### src/rtl/bridge_pkg.sv
// bridge_pkg: shared constants for the CPU-to-peripheral bus bridge.
// Default windows, window sizes, read FSM states and device selects.
package bridge_pkg;

  localparam logic [31:0] DEF_TIMER_BASE  = 32'h0000_7F00;
  localparam logic [31:0] DEF_SWITCH_BASE = 32'h0000_7F2C;
  localparam logic [31:0] DEF_LED_BASE    = 32'h0000_7F34;
  localparam logic [31:0] DEF_TUBE_BASE   = 32'h0000_7F38;

  localparam int unsigned TIMER_WORDS  = 3;
  localparam int unsigned SWITCH_WORDS = 2;
  localparam int unsigned LED_WORDS    = 1;
  localparam int unsigned TUBE_WORDS   = 2;

  typedef enum logic [1:0] {
    S_IDLE = 2'd0,
    S_RD   = 2'd1,
    S_RESP = 2'd2
  } st_t;

  typedef enum logic [2:0] {
    DEV_NONE   = 3'd0,
    DEV_TIMER  = 3'd1,
    DEV_SWITCH = 3'd2,
    DEV_LED    = 3'd3,
    DEV_TUBE   = 3'd4
  } dev_t;

  function automatic logic in_win(
    input logic [31:0] a,
    input logic [31:0] base,
    input int unsigned words
  );
    logic [31:0] aw;
    logic [31:0] off;
    aw  = {a[31:2], 2'b00};
    off = aw - base;
    return (aw >= base) && (off < (words << 2));
  endfunction

  function automatic logic [1:0] word_of(
    input logic [31:0] a,
    input logic [31:0] base
  );
    logic [31:0] off;
    off = {a[31:2], 2'b00} - base;
    return off[3:2];
  endfunction

endpackage

### src/rtl/bridge_decode.sv
// bridge_decode: maps a byte address onto a device window.
// Produces device select, word index inside the window and a hit flag.
module bridge_decode
  import bridge_pkg::*;
#(
  parameter logic [31:0] TIMER_BASE  = DEF_TIMER_BASE,
  parameter logic [31:0] SWITCH_BASE = DEF_SWITCH_BASE,
  parameter logic [31:0] LED_BASE    = DEF_LED_BASE,
  parameter logic [31:0] TUBE_BASE   = DEF_TUBE_BASE
) (
  input  logic [31:0] addr,
  output dev_t        sel,
  output logic [1:0]  idx,
  output logic        hit
);

  // windows never overlap, so at most one arm matches
  always_comb begin
    sel = DEV_NONE;
    idx = 2'd0;
    hit = 1'b0;
    unique case (1'b1)
      in_win(addr, TIMER_BASE, TIMER_WORDS): begin
        sel = DEV_TIMER;
        idx = word_of(addr, TIMER_BASE);
      end
      in_win(addr, SWITCH_BASE, SWITCH_WORDS): begin
        sel = DEV_SWITCH;
        idx = word_of(addr, SWITCH_BASE);
      end
      in_win(addr, LED_BASE, LED_WORDS): begin
        sel = DEV_LED;
        idx = word_of(addr, LED_BASE);
      end
      in_win(addr, TUBE_BASE, TUBE_WORDS): begin
        sel = DEV_TUBE;
        idx = word_of(addr, TUBE_BASE);
      end
      default: ;
    endcase
    hit = (sel != DEV_NONE);
  end

endmodule

### src/rtl/bus_bridge.sv
// bus_bridge: posted-write / stalled-read bridge from CPU to peripherals.
// Define BRIDGE_BUSERR_EN to drive BusErr; otherwise BusErr is tied low.
module bus_bridge
  import bridge_pkg::*;
#(
  parameter logic [31:0] TIMER_BASE  = DEF_TIMER_BASE,
  parameter logic [31:0] SWITCH_BASE = DEF_SWITCH_BASE,
  parameter logic [31:0] LED_BASE    = DEF_LED_BASE,
  parameter logic [31:0] TUBE_BASE   = DEF_TUBE_BASE
) (
  input  logic        Clk,
  input  logic        Reset,
  input  logic [31:0] PrAddr,
  input  logic        PrWE,
  input  logic        PrRE,
  input  logic [3:0]  PrBE,
  input  logic [31:0] PrWD,
  output logic [31:0] PrRD,
  output logic        PrStall,
  output logic [1:0]  DevAddr,
  output logic [3:0]  DevBE,
  output logic [31:0] DevWD,
  output logic        TimerWE,
  output logic        LedWE,
  output logic        TubeWE,
  input  logic [31:0] TimerRD,
  input  logic [31:0] SwitchRD,
  input  logic [31:0] LedRD,
  input  logic [31:0] TubeRD,
  output logic        BusErr
);

  st_t         st_q;
  st_t         st_d;
  dev_t        req_sel;
  dev_t        rd_sel;
  logic [1:0]  req_idx;
  logic [1:0]  rd_idx;
  logic        req_hit;
  logic        rd_hit;
  logic [31:0] rd_addr_q;
  logic [31:0] data_q;
  logic [31:0] rd_mux;
  logic [1:0]  wb_idx_q;
  logic [3:0]  be_q;
  logic [31:0] wd_q;
  logic        tim_we_q;
  logic        led_we_q;
  logic        tube_we_q;
  logic        wb_valid;
  logic        wr_ok;
  logic        wr_take;
  logic        wr_err;
  logic        rd_go;
  logic        stall;

  bridge_decode #(
    .TIMER_BASE (TIMER_BASE),
    .SWITCH_BASE(SWITCH_BASE),
    .LED_BASE   (LED_BASE),
    .TUBE_BASE  (TUBE_BASE)
  ) u_req_dec (
    .addr(PrAddr),
    .sel (req_sel),
    .idx (req_idx),
    .hit (req_hit)
  );

  bridge_decode #(
    .TIMER_BASE (TIMER_BASE),
    .SWITCH_BASE(SWITCH_BASE),
    .LED_BASE   (LED_BASE),
    .TUBE_BASE  (TUBE_BASE)
  ) u_rd_dec (
    .addr(rd_addr_q),
    .sel (rd_sel),
    .idx (rd_idx),
    .hit (rd_hit)
  );

  // the strobe registers double as the one-entry write buffer
  assign wb_valid = tim_we_q | led_we_q | tube_we_q;
  assign wr_ok    = req_hit && (req_sel != DEV_SWITCH);

  // next state, write acceptance and stall request
  always_comb begin
    st_d    = st_q;
    wr_take = 1'b0;
    wr_err  = 1'b0;
    rd_go   = 1'b0;
    stall   = 1'b0;
    unique case (st_q)
      S_IDLE: begin
        if (PrWE) begin
          wr_take = wr_ok;
          wr_err  = !wr_ok || PrRE;
        end else if (PrRE) begin
          stall = 1'b1;
          if (!wb_valid) begin
            rd_go = 1'b1;
            st_d  = S_RD;
          end
        end
      end
      S_RD: begin
        stall = 1'b1;
        st_d  = S_RESP;
      end
      S_RESP: st_d = S_IDLE;
      default: st_d = S_IDLE;
    endcase
  end

  // read FSM state register
  always_ff @(posedge Clk or posedge Reset) begin
    if (Reset) st_q <= S_IDLE;
    else       st_q <= st_d;
  end

  // posted write: load and drain in one step, strobe for one cycle
  always_ff @(posedge Clk or posedge Reset) begin
    if (Reset) begin
      tim_we_q  <= 1'b0;
      led_we_q  <= 1'b0;
      tube_we_q <= 1'b0;
      wb_idx_q  <= 2'd0;
      be_q      <= 4'h0;
      wd_q      <= 32'h0;
    end else begin
      tim_we_q  <= wr_take && (req_sel == DEV_TIMER);
      led_we_q  <= wr_take && (req_sel == DEV_LED);
      tube_we_q <= wr_take && (req_sel == DEV_TUBE);
      if (wr_take) begin
        wb_idx_q <= req_idx;
        be_q     <= PrBE;
        wd_q     <= PrWD;
      end
    end
  end

  // device read data selected by the latched load address
  always_comb begin
    rd_mux = 32'h0;
    unique case (rd_sel)
      DEV_TIMER:  rd_mux = TimerRD;
      DEV_SWITCH: rd_mux = SwitchRD;
      DEV_LED:    rd_mux = LedRD;
      DEV_TUBE:   rd_mux = TubeRD;
      default:    rd_mux = 32'h0;
    endcase
  end

  // latch load address in IDLE, capture device data in RD
  always_ff @(posedge Clk or posedge Reset) begin
    if (Reset) begin
      rd_addr_q <= 32'h0;
      data_q    <= 32'h0;
    end else begin
      if (rd_go) rd_addr_q <= PrAddr;
      if (st_q == S_RD) data_q <= rd_hit ? rd_mux : 32'h0;
    end
  end

  assign PrRD    = data_q;
  assign PrStall = stall & ~Reset;
  assign DevAddr = (st_q == S_RD) ? rd_idx : wb_idx_q;
  assign DevBE   = be_q;
  assign DevWD   = wd_q;
  assign TimerWE = tim_we_q;
  assign LedWE   = led_we_q;
  assign TubeWE  = tube_we_q;

`ifdef BRIDGE_BUSERR_EN
  logic err_q;

  // dropped or conflicting writes flag one cycle after acceptance
  always_ff @(posedge Clk or posedge Reset) begin
    if (Reset) err_q <= 1'b0;
    else       err_q <= wr_err;
  end

  assign BusErr = err_q | ((st_q == S_RD) && !rd_hit);
`else
  logic unused_err;
  assign unused_err = wr_err;
  assign BusErr     = 1'b0;
`endif

endmodule

### config.mk
export PLATFORM = ihp-sg13g2
export DESIGN_NAME = bus_bridge
export DESIGN_NICKNAME = d
export VERILOG_FILES = /design/src/rtl/bridge_pkg.sv /design/src/rtl/bridge_decode.sv /design/src/rtl/bus_bridge.sv
export SDC_FILE = /design/constraint.sdc
export NUM_CORES = 1
export LEC_CHECK = 0
export BUFFER_PORTS_ARGS = -buffer_cell sg13g2_buf_4
export CAP_MARGIN = 20
export CELL_PAD_IN_SITES_DETAIL_PLACEMENT = 0
export CELL_PAD_IN_SITES_GLOBAL_PLACEMENT = 1
export CORE_UTILIZATION = 38
export DETAILED_ROUTE_END_ITERATION = 7
export PLACE_DENSITY = 0.91
export SYNTH_ARGS = -nofsm -noshare
export SYNTH_HDL_FRONTEND = slang
export SYNTH_SLANG_ARGS = --single-unit
### constraint.sdc
create_clock -name Clk -period 3 [get_ports Clk]
set_input_delay 0.3 -clock Clk [delete_from_list [all_inputs] [get_ports Clk]]
set_output_delay 0.3 -clock Clk [all_outputs]
set_load 0.005 [all_outputs]
==> impl_results.md, run 1 <==
- Outcome: finished with violations
- Failing checks: max-fanout violations
- Via count of the first global-routing pass: 5,507
- Crit path max fanout: 8
- Die height: 196 um
- Most frequent cell after synthesis: dfrbpq_1
- ANT cells: 0
- Routability Congestion: 0.605
- Synth Warn #: 1
- Hold-fix buffers, CTS: 0
- Tot GR Track Use: 0.0951
- Setup bufs post-CTS: 0
- Setup CP Type: flop to primary output
- RSZ-0062 raised after global routing: no
- Yosys top cell by area: dfrbpq_1
- Largest net degree at the start of global routing: 17
- Top Ports: 275
- Final period util: 0.850
- Post-route setup slack: 0.451 ns
- RR Endpoint: PrRD[9]
- Delay-heaviest family, CP: simple AND/OR/NAND/NOR gates
- Cell Chain, Critical Path: nand4_1, or2_2, nor4_1, nor3_1, nor3_1, buf_4
- Worst Clk Skew: 0.00457 ns
- Synth Flop Type: dfrbpq_1
- Synth Instances: 522
- Critical Path AT: 2.25 ns
- P_leak: 814 nW
- Syn Nets: 722
- Share of cells above drive strength 1: 0.355
- Area contributors post-synth: dfrbpq_1 52%, mux2_1 12%, a221oi_1 9.4%
- ANT nets after route: 0
- CP bufs+invs: 1
- Worst R2R Start: rd_addr_q[11]
- Synth Cell Area: 0.00985 mm2
- Top cells by count, synth: 105 x dfrbpq_1, 71 x inv_1, 65 x mux2_1
- CTS buffer count: 17
- Crit-path most repeated cell: nor3_1
- Gr ovfl total: 0
- CTS clk-pin slew, worst paths: 0.03 ns
- Setup_tns: 0 ns
- First-pass GRT wire length: 41,200 um
- Power density over the cells: 270 mW/mm2
- Share of the synthesized area in the top cell type: 0.522
- Max Freq: 0.392 GHz
- Slew HR: 0.690
- Slowest library cell on the worst path: nor4_1
- Post-cts sizing count: 0
- Max-slew violation count: 0
- Worst path depth: 6
- Starting Density: 0.387
- Post-synthesis sequential area ratio: 0.522
- Critical Path Sink Type: primary output
- CTS tree: done
- Routed WL: 27,200 um
- Synth Register Bits: 105
- DP HPWL: 23,000 um
- Critical path capture point: DevAddr[0]
- Iter 0 DRT Violations: 272
- CTS Buffer Depth: 2
- Root Buffer: buf_8
- Standard-cell row count: 42
- Sinks on Clock Net: 105
- Reg2Reg Depth: 9
- Worst-margin pin slew: 0.778 ns
- CP max stage delay: 0.64 ns
- R2R Setup Slk: 0.55 ns
- Worst skew pair latency: 0.30 ns
- CP startpoint: rd_addr_q[11]
- Max-Cap Viols: 0
- Total number of vias: 5,136
- Area grow syn2layout: 48.1%
- Detailed-route DRC error count: 0
- Htree depth: 4
- Port-buffer cells: 271
- Routed vias/inst: 6.08
- DR WL/cell: 32.1 um
- Hold Path Cell Cnt: 3
- Endpoints failing hold: 0
- Width of the die: 196 um
- Critical Path RT: 2.70 ns
- Finish-stage setup viols: 0
- Layout Nets: 1,040
- Initial antenna violation count: 0
- Max-fanout violation count: 1
- Syn Area/Cell: 18.9 um2
- Die Area: 0.0384 mm2
- Hold Path Class: primary input to flop
- Core area: 0.0255 mm2
- Tap cell count: 0
- Synth unique cells: 34
- Maximum VDD drop: 0.00388 V
- Worst setup SP type: flop
- Drt first pass iters: 4
- Minimum clock period: 2.55 ns
- Dpl ws: 0.465 ns
==> power by group <==
group | switching [mW] | internal (mW)
registers | 0.0915 | 2.11
logic | 0.204 | 0.331
clock network | 0.402 | 0.805
==> area by class of cell <==
| cell class | instances | area [um2] |
|---|---|---|
| clock buffers | 17 | 749 |
| clock inverters | 7 | 38.1 |
| fillers | 1313 | 10900 |
| inverters | 71 | 386 |
| multi-input cells | 308 | 3840 |
| flip-flops and latches | 105 | 5140 |
| tie cells | 1 | 7.26 |
| repair buffers | 336 | 4410 |
==> per-layer routing <==
metal | wire length, um | vias to the layer above | track usage
Metal1 | - | 2622 | -
Metal2 | 14900 | 2385 | 0.246
Metal3 | 11600 | 125 | 0.145
Metal4 | 614 | 4 | 0.00104
Metal5 | 16 | - | 0
==> cell families after synthesis <==
family                 synth area share
AOI/OAI and AO/OA                 0.152
buffers and inverters            0.0866
DFF                               0.522
muxes                             0.122
other                          0.000737
and+or+nand+nor                   0.116
==> sequential cells by signal, indices dropped and copies added, names as in the netlist <==
register	count
wb_idx_q	2
PrRD	32
rd_addr_q	30
st_q	2
TimerWE	1
DevBE	4
TubeWE	1
LedWE	1
DevWD	32
==> worst min-delay path by stage <==
stage / start / end / slack, ns
floorplan: PrRD[0] / PrRD[0] / 0.27
global placement: PrRD[2] / PrRD[2] / 0.28
detailed placement: PrRD[28] / PrRD[28] / 0.28
CTS: PrWD[29] / DevWD[29] / 0.16
global route: PrWD[1] / DevWD[1] / 0.15
finish: PrAddr[12] / rd_addr_q[12] / 0.17
==> placed cells by master, fill, tap and decap left out, types with 3 or more instances in the layout <==
cell type and n:
and2_1 8, nand3_1 7, buf_4 271, buf_2 4
buf_16 16, a21oi_1 35, nor2b_1 5, nand2b_1 10
nand4_1 5, nor4_1 13, nor2_1 19, a221oi_1 64
a22oi_1 4, o21ai_1 16, dfrbpq_1 105, mux2_1 65
nor3_1 11, nand3b_1 3, and3_1 4, or2_1 5
inv_1 78, and4_1 3, buf_1 61, nor4_2 4
a21o_1 4, nand2_1 17
==> stage by stage <==
| step | hold WS, ns | total power, mW | area, um2 | util | std cells |
|---|---|---|---|---|---|
| final | 0.170 | 3.94 | 14600 | 0.573 | 845 |
| after CTS | 0.159 | 3.97 | 14600 | 0.573 | 845 |
| after global routing | 0.151 | 4.08 | 14600 | 0.573 | 845 |
| after global placement | 0.280 | 2.73 | 13800 | 0.542 | 821 |
| after floorplan | 0.274 | 2.42 | 9850 | - | 522 |
| after detailed placement | 0.283 | 2.75 | 13800 | 0.542 | 821 |
==> worst reg2reg max path: stages, from the launching register on <==
cell and delay, ns:
dfrbpq_1 0.26, nand4_1 0.34, or2_2 0.24, nor4_1 0.64, buf_1 0.33, buf_1 0.21, a221oi_1 0.11, inv_1 0.05
a221oi_1 0.04, a21oi_1 0.09
(Power assumes the default switching activity.)
==> run 2, diff against run 1 <==
--- a/config.mk
+++ b/config.mk
@@ -5,13 +5,14 @@
 export SDC_FILE = /design/constraint.sdc
 export NUM_CORES = 1
 export LEC_CHECK = 0
+export ABC_AREA = 1
 export BUFFER_PORTS_ARGS = -buffer_cell sg13g2_buf_4
 export CAP_MARGIN = 20
 export CELL_PAD_IN_SITES_DETAIL_PLACEMENT = 0
 export CELL_PAD_IN_SITES_GLOBAL_PLACEMENT = 1
-export CORE_UTILIZATION = 38
+export CORE_UTILIZATION = 35
 export DETAILED_ROUTE_END_ITERATION = 7
-export PLACE_DENSITY = 0.91
+export PLACE_DENSITY = 0.87
 export SYNTH_ARGS = -nofsm -noshare
 export SYNTH_HDL_FRONTEND = slang
 export SYNTH_SLANG_ARGS = --single-unit
==> constraint.sdc (replaced) <==
create_clock -name Clk -period 2.3 [get_ports Clk]
set_input_delay 0.23 -clock Clk [delete_from_list [all_inputs] [get_ports Clk]]
set_output_delay 0.23 -clock Clk [all_outputs]
set_load 0.005 [all_outputs]
==> impl_results.md, run 2 <==
- Via count of the first global-routing pass: 7,439 (+35%)
- Metal2 wire length: 15,700 um (+5.5%)
- Routed WL: 33,900 um (+25%)
- Metal3 routed wirelength: 17,600 um (+51%)
- Synth Flop Type: dfrbpq_1
- Commonest non-fill, non-tap cells in the layout: 271 x buf_4, 263 x nand2_1, 134 x nor2_1
- Endpoints failing hold: 0 (unchanged)
- ANT nets after route: 0 (unchanged)
- Top cells by count, synth: 263 x nand2_1, 134 x nor2_1, 120 x nand3_1
- Most frequent cell after synthesis: nand2_1
- CTS buffer count: 17 (unchanged)
- Initial antenna violation count: 0 (unchanged)
- Power density over the cells: 309 mW/mm2 (+14%)
- Share of the synthesized area in the top cell type: 0.410 (-0.112)
- Maximum VDD drop: 0.00330 V (-15%)
- Crit path max fanout: 8 (unchanged)
- CTS Buffer Depth: 2 (unchanged)
- Worst Clk Skew: 0.00543 ns (+0.000852 ns)
- Synth Cell Area: 0.0125 mm2 (+27%)
- RR Endpoint: PrRD[2]
- Syn Area/Cell: 12.9 um2 (-32%)
- Metal3 Use GR: 0.166 (+0.0212)
- Critical Path RT: 2.07 ns (-0.63 ns)
- Worst skew pair latency: 0.30 ns (about the same)
- Area contributors post-synth: dfrbpq_1 41%, nand2_1 15%, nand3_1 8.7%
- Hold Path Cell Cnt: 3 (unchanged)
- Routability Congestion: 0.608 (+0.48%)
- Iter 0 DRT Violations: 243 (-11%)
- Port-buffer cells: 271 (unchanged)
- First-pass GRT wire length: 51,600 um (+25%)
- Max Freq: 0.484 GHz
- Finish-stage setup viols: 0 (unchanged)
- Tot GR Track Use: 0.0894 (-0.00568)
- Hold_ws: 0.0934 ns (-0.0770 ns)
- Power Total: 5.32 mW (+35%)
- R2R Setup Slk: 0.42 ns (-0.13 ns)
- Max-slew violation count: 0 (unchanged)
- Metal4 WL: 594 um (-3.3%)
- FILL cells: 2,148 (+64%)
- Area grow syn2layout: 37.4%
- Drt first pass iters: 4 (unchanged)
- Die Area: 0.0503 mm2 (+31%)
- Max-Cap Viols: 0 (unchanged)
- RSZ-0062 raised after global routing: no
- Synth Register Bits: 105 (unchanged)
- Layout Nets: 1,503 (+45%)
- Delay-heaviest family, CP: simple AND/OR/NAND/NOR gates
- CTS clk-pin slew, worst paths: 0.03 ns (about the same)
- Hold Path Class: primary input to flop
- Worst R2R Start: rd_addr_q[8]
- CTS tree: done
- Sinks on Clock Net: 105 (unchanged)
- Starting Density: 0.359 (-0.0280)
- Failing checks: max-fanout violations
- CP bufs+invs: 2 (+1)
- Synth Warn #: 1 (unchanged)
- Htree depth: 4 (unchanged)
- Slew HR: 0.798 (+0.108)
- Detailed-route DRC error count: 0 (unchanged)
- Max-fanout violation count: 1 (unchanged)
- DR WL/cell: 25.9 um (-19%)
- Setup bufs post-CTS: 0 (unchanged)
- Share of cells above drive strength 1: 0.283 (-0.0722)
- Syn Nets: 1,174 (+63%)
- Crit-path most repeated cell: nand2_1
- Commonest non-fill, non-tap cell in the layout: buf_4
- Largest net degree at the start of global routing: 17 (unchanged)
- Setup_tns: 0 ns (unchanged)
- Cell Chain, Critical Path: nand3_1, nand2_2, buf_1, nand2_1, nand2_1, nand2_1, nor2_2, nand3_1, a21oi_1, nand2_1, nand2_1, buf_4
- Yosys top cell by area: dfrbpq_1
- Synth unique cells: 28 (-18%)
- Post-cts sizing count: 0 (unchanged)
- Critical Path Sink Type: primary output
- Outcome: finished with violations
- Core area: 0.0349 mm2 (+37%)
- Hold endpoint: DevWD[30]
- Width of the die: 224 um (+14%)
- Synth Instances: 974 (+87%)
- Final period util: 0.898
- Tap cell count: 0 (unchanged)
- Gr ovfl total: 0 (unchanged)
- Reg2Reg Depth: 12 (+3)
- Setup CP Type: flop to primary output
- Hold-fix buffers, CTS: 0 (unchanged)
- P_leak: 1210 nW (+49%)
- Die height: 224 um (+14%)
- Post-synthesis sequential area ratio: 0.410 (-0.112)
- DP HPWL: 29,100 um (+27%)
- Placed inst area: 0.0164 mm2 (+19%)
- Routed vias/inst: 5.28 (-13%)
- Final instance area: 0.0172 mm2 (+18%)
- Metal2 Use GR: 0.194 (-0.0525)
- Total number of vias: 6,909 (+35%)
- Top Ports: 275 (unchanged)
- Metal4 Use GR: 0 (-0.00104)
- GR peak layer: Metal2
- Root Buffer: buf_8
- Critical Path AT: 1.84 ns (-0.41 ns)
- CP max stage delay: 0.25 ns (-0.39 ns)
- Standard-cell row count: 49 (+17%)
- Worst setup SP type: flop
- Min-delay src: PrWD[30]
- Minimum clock period: 2.07 ns
- Worst-margin pin slew: 0.506 ns (-0.271 ns)
- ANT cells: 0 (unchanged)
- Slowest library cell on the worst path: dfrbpq_1
==> run 2: changes by cell type after synthesis, moves of 19 or more <==
| cell | before | now |
|---|---|---|
| nand2_2 | 0 | 24 |
| mux2_1 | 65 | 9 |
| nor2b_1 | 5 | 44 |
| a21oi_1 | 35 | 16 |
| nor3_1 | 11 | 38 |
| nand3_1 | 7 | 120 |
| nor2_2 | 1 | 48 |
| nand2_1 | 17 | 263 |
| a221oi_1 | 64 | 0 |
| nor2_1 | 19 | 134 |
==> run 2: cell type report <==
| class | count | area, um2 | share of cell area |
|---|---|---|---|
| Tie cell | 1 | 7.26 | 0.000421 |
| Clock buffer | 17 | 749 | 0.0435 |
| Sequential cell | 105 | 5140 | 0.299 |
| Multi-Input combinational cell | 734 | 6210 | 0.360 |
| Timing Repair Buffer | 363 | 4640 | 0.269 |
| Inverter | 81 | 445 | 0.0258 |
| Clock inverter | 7 | 38.1 | 0.00221 |
==> run 2: stage by stage <==
stage                      util  std cells  setup slack [ns]
after global routing      0.493       1308            0.0209
after CTS                 0.493       1308             0.178
after floorplan               -        974            0.0570
after detailed placement  0.471       1284             0.340
after global placement    0.471       1284             0.399
final                     0.493       1308             0.235
==> run 2: kinds of logic after synthesis <==
| group | Yosys count | share of synthesized area |
|---|---|---|
| compound gates | 38 | 0.0279 |
| buf+inv | 134 | 0.0939 |
| other cells | 1 | 0.000579 |
| flops | 105 | 0.410 |
| mux | 9 | 0.0130 |
| simple gates | 686 | 0.453 |
| xor+xnor | 1 | 0.00116 |
==> run 2: power by group <==
part	total [mW]	switching [mW]	internal, mW
registers	2.85	0.109	2.74
logic	0.880	0.415	0.465
clock network	1.60	0.547	1.05
==> run 2: worst register-to-register path, stage by stage, from the launching register on <==
cell,delay [ns]
dfrbpq_1,0.24
nand2_2,0.12
nor3_2,0.20
nand2_1,0.15
nor4_2,0.20
buf_1,0.27
buf_1,0.21
nand3_1,0.12
nand2_1,0.06
nor2b_1,0.05
nand2_1,0.04
nor2_1,0.04
nor2_2,0.05
==> run 2: worst max-delay path by stage <==
stage                      start         end  slack [ns]  cells past startpoint
floorplan                  Reset    DevBE[0]        0.06                      1
global placement      PrAddr[29]   DevWD[28]        0.40                     11
detailed placement    PrAddr[29]   DevWD[29]        0.34                     11
CTS                 rd_addr_q[5]  DevAddr[0]        0.18                     12
global route        rd_addr_q[8]  DevAddr[0]        0.02                     11
finish              rd_addr_q[5]  DevAddr[0]        0.23                     12
==> run 2: layer usage <==
layer   share of wire  vias up
Metal1              -     3803
Metal2           0.46     3014
Metal3           0.52       88
Metal5        0.00074        -
Metal4          0.018        4
==> run 3, diff against run 2 <==
==> constraint.sdc (replaced) <==
create_clock -name Clk -period 2.3 [get_ports Clk]
set_input_delay 0.46 -clock Clk [delete_from_list [all_inputs] [get_ports Clk]]
set_output_delay 0.46 -clock Clk [all_outputs]
set_load 0.005 [all_outputs]
==> impl_results.md, run 3 (synthesis gave the netlist of run 2 again) <==
- Top Ports: 275 (unchanged)
- Power density over the cells: 309 mW/mm2 (+0.14%)
- Width of the die: 224 um (unchanged)
- Max-fanout violation count: 1 (unchanged)
- CTS buffer count: 17 (unchanged)
- Max Freq: 0.479 GHz (-1.1%)
- Routability Congestion: 0.601 (-1.2%)
- ANT nets after route: 0 (unchanged)
- Via count of the first global-routing pass: 7,283 (-2.1%)
- Layout Nets: 1,503 (unchanged)
- RSZ-0062 raised after global routing: no
- Htree depth: 4 (unchanged)
- Routed WL: 33,700 um (-0.62%)
- Sw Pwr: 1.07 mW (-0.32%)
- Largest net degree at the start of global routing: 17 (unchanged)
- Critical path capture point: DevAddr[0]
- Worst Clk Skew: 0.0186 ns (+0.0131 ns)
- CTS tree: done
- Core area: 0.0349 mm2 (unchanged)
- Hold Path Class: flop to flop
- Tap cell count: 0 (unchanged)
- ANT cells: 0 (unchanged)
- Worst setup SP type: flop
- Comb power frac: 0.167 (+0.002)
- Max-slew violation count: 0 (unchanged)
- Drt first pass iters: 4 (unchanged)
- Setup_tns: 0 ns (unchanged)
- Port-buffer cells: 271 (unchanged)
- Root Buffer: buf_8
- Part of the power in the clock network: 0.298 (-0.002)
- Reg2Reg Depth: 13 (+1)
- Critical Path Sink Type: primary output
- CTS clk-pin slew, worst paths: 0.03 ns (about the same)
- Die Area: 0.0503 mm2 (unchanged)
- Worst-margin pin slew: 0.469 ns (-0.0370 ns)
- Detailed-route DRC error count: 0 (unchanged)
- Hold_ws: 0.290 ns (+0.197 ns)
- Minimum clock period: 2.09 ns (+0.0233 ns)
- Sinks on Clock Net: 105 (unchanged)
- Critical Path RT: 1.84 ns (-0.23 ns)
- Routed vias/inst: 5.22 (-1.2%)
- Die height: 224 um (unchanged)
- Switch share: 0.200 (-0.000827)
- Crit path max fanout: 7 (-1)
- First-pass GRT wire length: 50,800 um (-1.5%)
- Finish-stage setup viols: 0 (unchanged)
- Max-Cap Viols: 0 (unchanged)
- Commonest non-fill, non-tap cells in the layout: 272 x buf_4, 263 x nand2_1, 134 x nor2_1
- DR WL/cell: 25.8 um (-0.62%)
- Setup CP Type: flop to primary output
- Starting Density: 0.359 (unchanged)
- Failing checks: max-fanout violations
- CTS Buffer Depth: 2 (unchanged)
- DP HPWL: 28,900 um (-0.55%)
- Endpoints failing hold: 0 (unchanged)
- Worst skew pair latency: 0.31 ns (about the same)
- Tot GR Track Use: 0.0883 (-0.00114)
- P_leak: 1210 nW (about the same)
- CP startpoint: rd_addr_q[11]
- Total number of vias: 6,824 (-1.2%)
- Worst R2R Start: rd_addr_q[11]
- Outcome: finished with violations
- Slew HR: 0.813 (+0.0148)
- Gr ovfl total: 0 (unchanged)
- Pint: 4.26 mW (+0.19%)
- Commonest non-fill, non-tap cell in the layout: buf_4
- R2R Setup Slk: 0.34 ns (-0.08 ns)
- Standard-cell row count: 49 (unchanged)
- Critical Path AT: 1.63 ns (-0.21 ns)
- Sequential group share of total power: 0.535 (about the same)
- RR Endpoint: PrRD[3]
- Area grow syn2layout: 37.3% (about the same)
- Initial antenna violation count: 0 (unchanged)
- Maximum VDD drop: 0.00672 V (+100%)
- Final period util: 0.908 (+0.0101)
- Iter 0 DRT Violations: 289 (+19%)
- Share of cells above drive strength 1: 0.289 (+0.00612)
run 3: layout make-up:
class	count	area, um2
tie cells	1	7.26
multi-input cells	734	6210
inverters	81	446
clock inverters	7	38.1
fillers	2155	17700
repair buffers	363	4620
flip-flops and latches	105	5150
clock buffers	17	749
run 3: stage by stage:
step	std cells	cell area, um2	utilization	setup slack (ns)	total power, mW
floorplan	974	12500	-	0.713	3.30
global placement	1283	16400	0.470	0.306	3.74
detailed placement	1283	16400	0.470	0.286	3.76
CTS	1307	17200	0.492	0.159	5.37
global route	1308	17200	0.493	0.00358	5.55
finish	1308	17200	0.493	0.211	5.33
run 3: critical path, stage by stage (launching register included):
cell	delay (ns)
dfrbpq_1	0.24
nand3_1	0.16
nor2_2	0.17
nand3_1	0.14
nand2_1	0.06
nand3_1	0.07
buf_1	0.16
o21ai_1	0.12
nand2_1	0.07
nand2_1	0.04
buf_4	0.10
run 3: worst min path at each step:
stage                        startpoint       endpoint  slack, ns  depth (start not counted)
after global routing          PrAddr[7]   rd_addr_q[7]       0.26                          3
after CTS                      PrWD[28]      DevWD[28]       0.28                          3
final                     rd_addr_q[31]  rd_addr_q[31]       0.29                          2
after global placement    rd_addr_q[30]  rd_addr_q[30]       0.28                          2
after detailed placement  rd_addr_q[31]  rd_addr_q[31]       0.29                          2
after floorplan           rd_addr_q[30]  rd_addr_q[30]       0.27                          2
run 3: power by group through the flow:
stage / combinational [mW] / clock [mW] / sequential (mW)
6_report: 0.889 / 1.59 / 2.85
5_1_grt: 0.974 / 1.70 / 2.87
3_3_place_gp: 0.882 / 0 / 2.86
2_1_floorplan: 0.465 / 0 / 2.83
3_5_place_dp: 0.889 / 0 / 2.87
4_1_cts: 0.893 / 1.63 / 2.85
run 3: timing repair:
item                                    CTS  global route
setup buffers                             0             1
endpoints found under the setup margin    0             1
resized for setup                         0             5
hold buffers                              0             0
run 3: per-layer routing:
metal	routed length (um)	share of wire	global-route usage
Metal3	17400	0.52	0.163
Metal5	8	0.00024	0
Metal4	253	0.0075	0
Metal2	16000	0.48	0.192
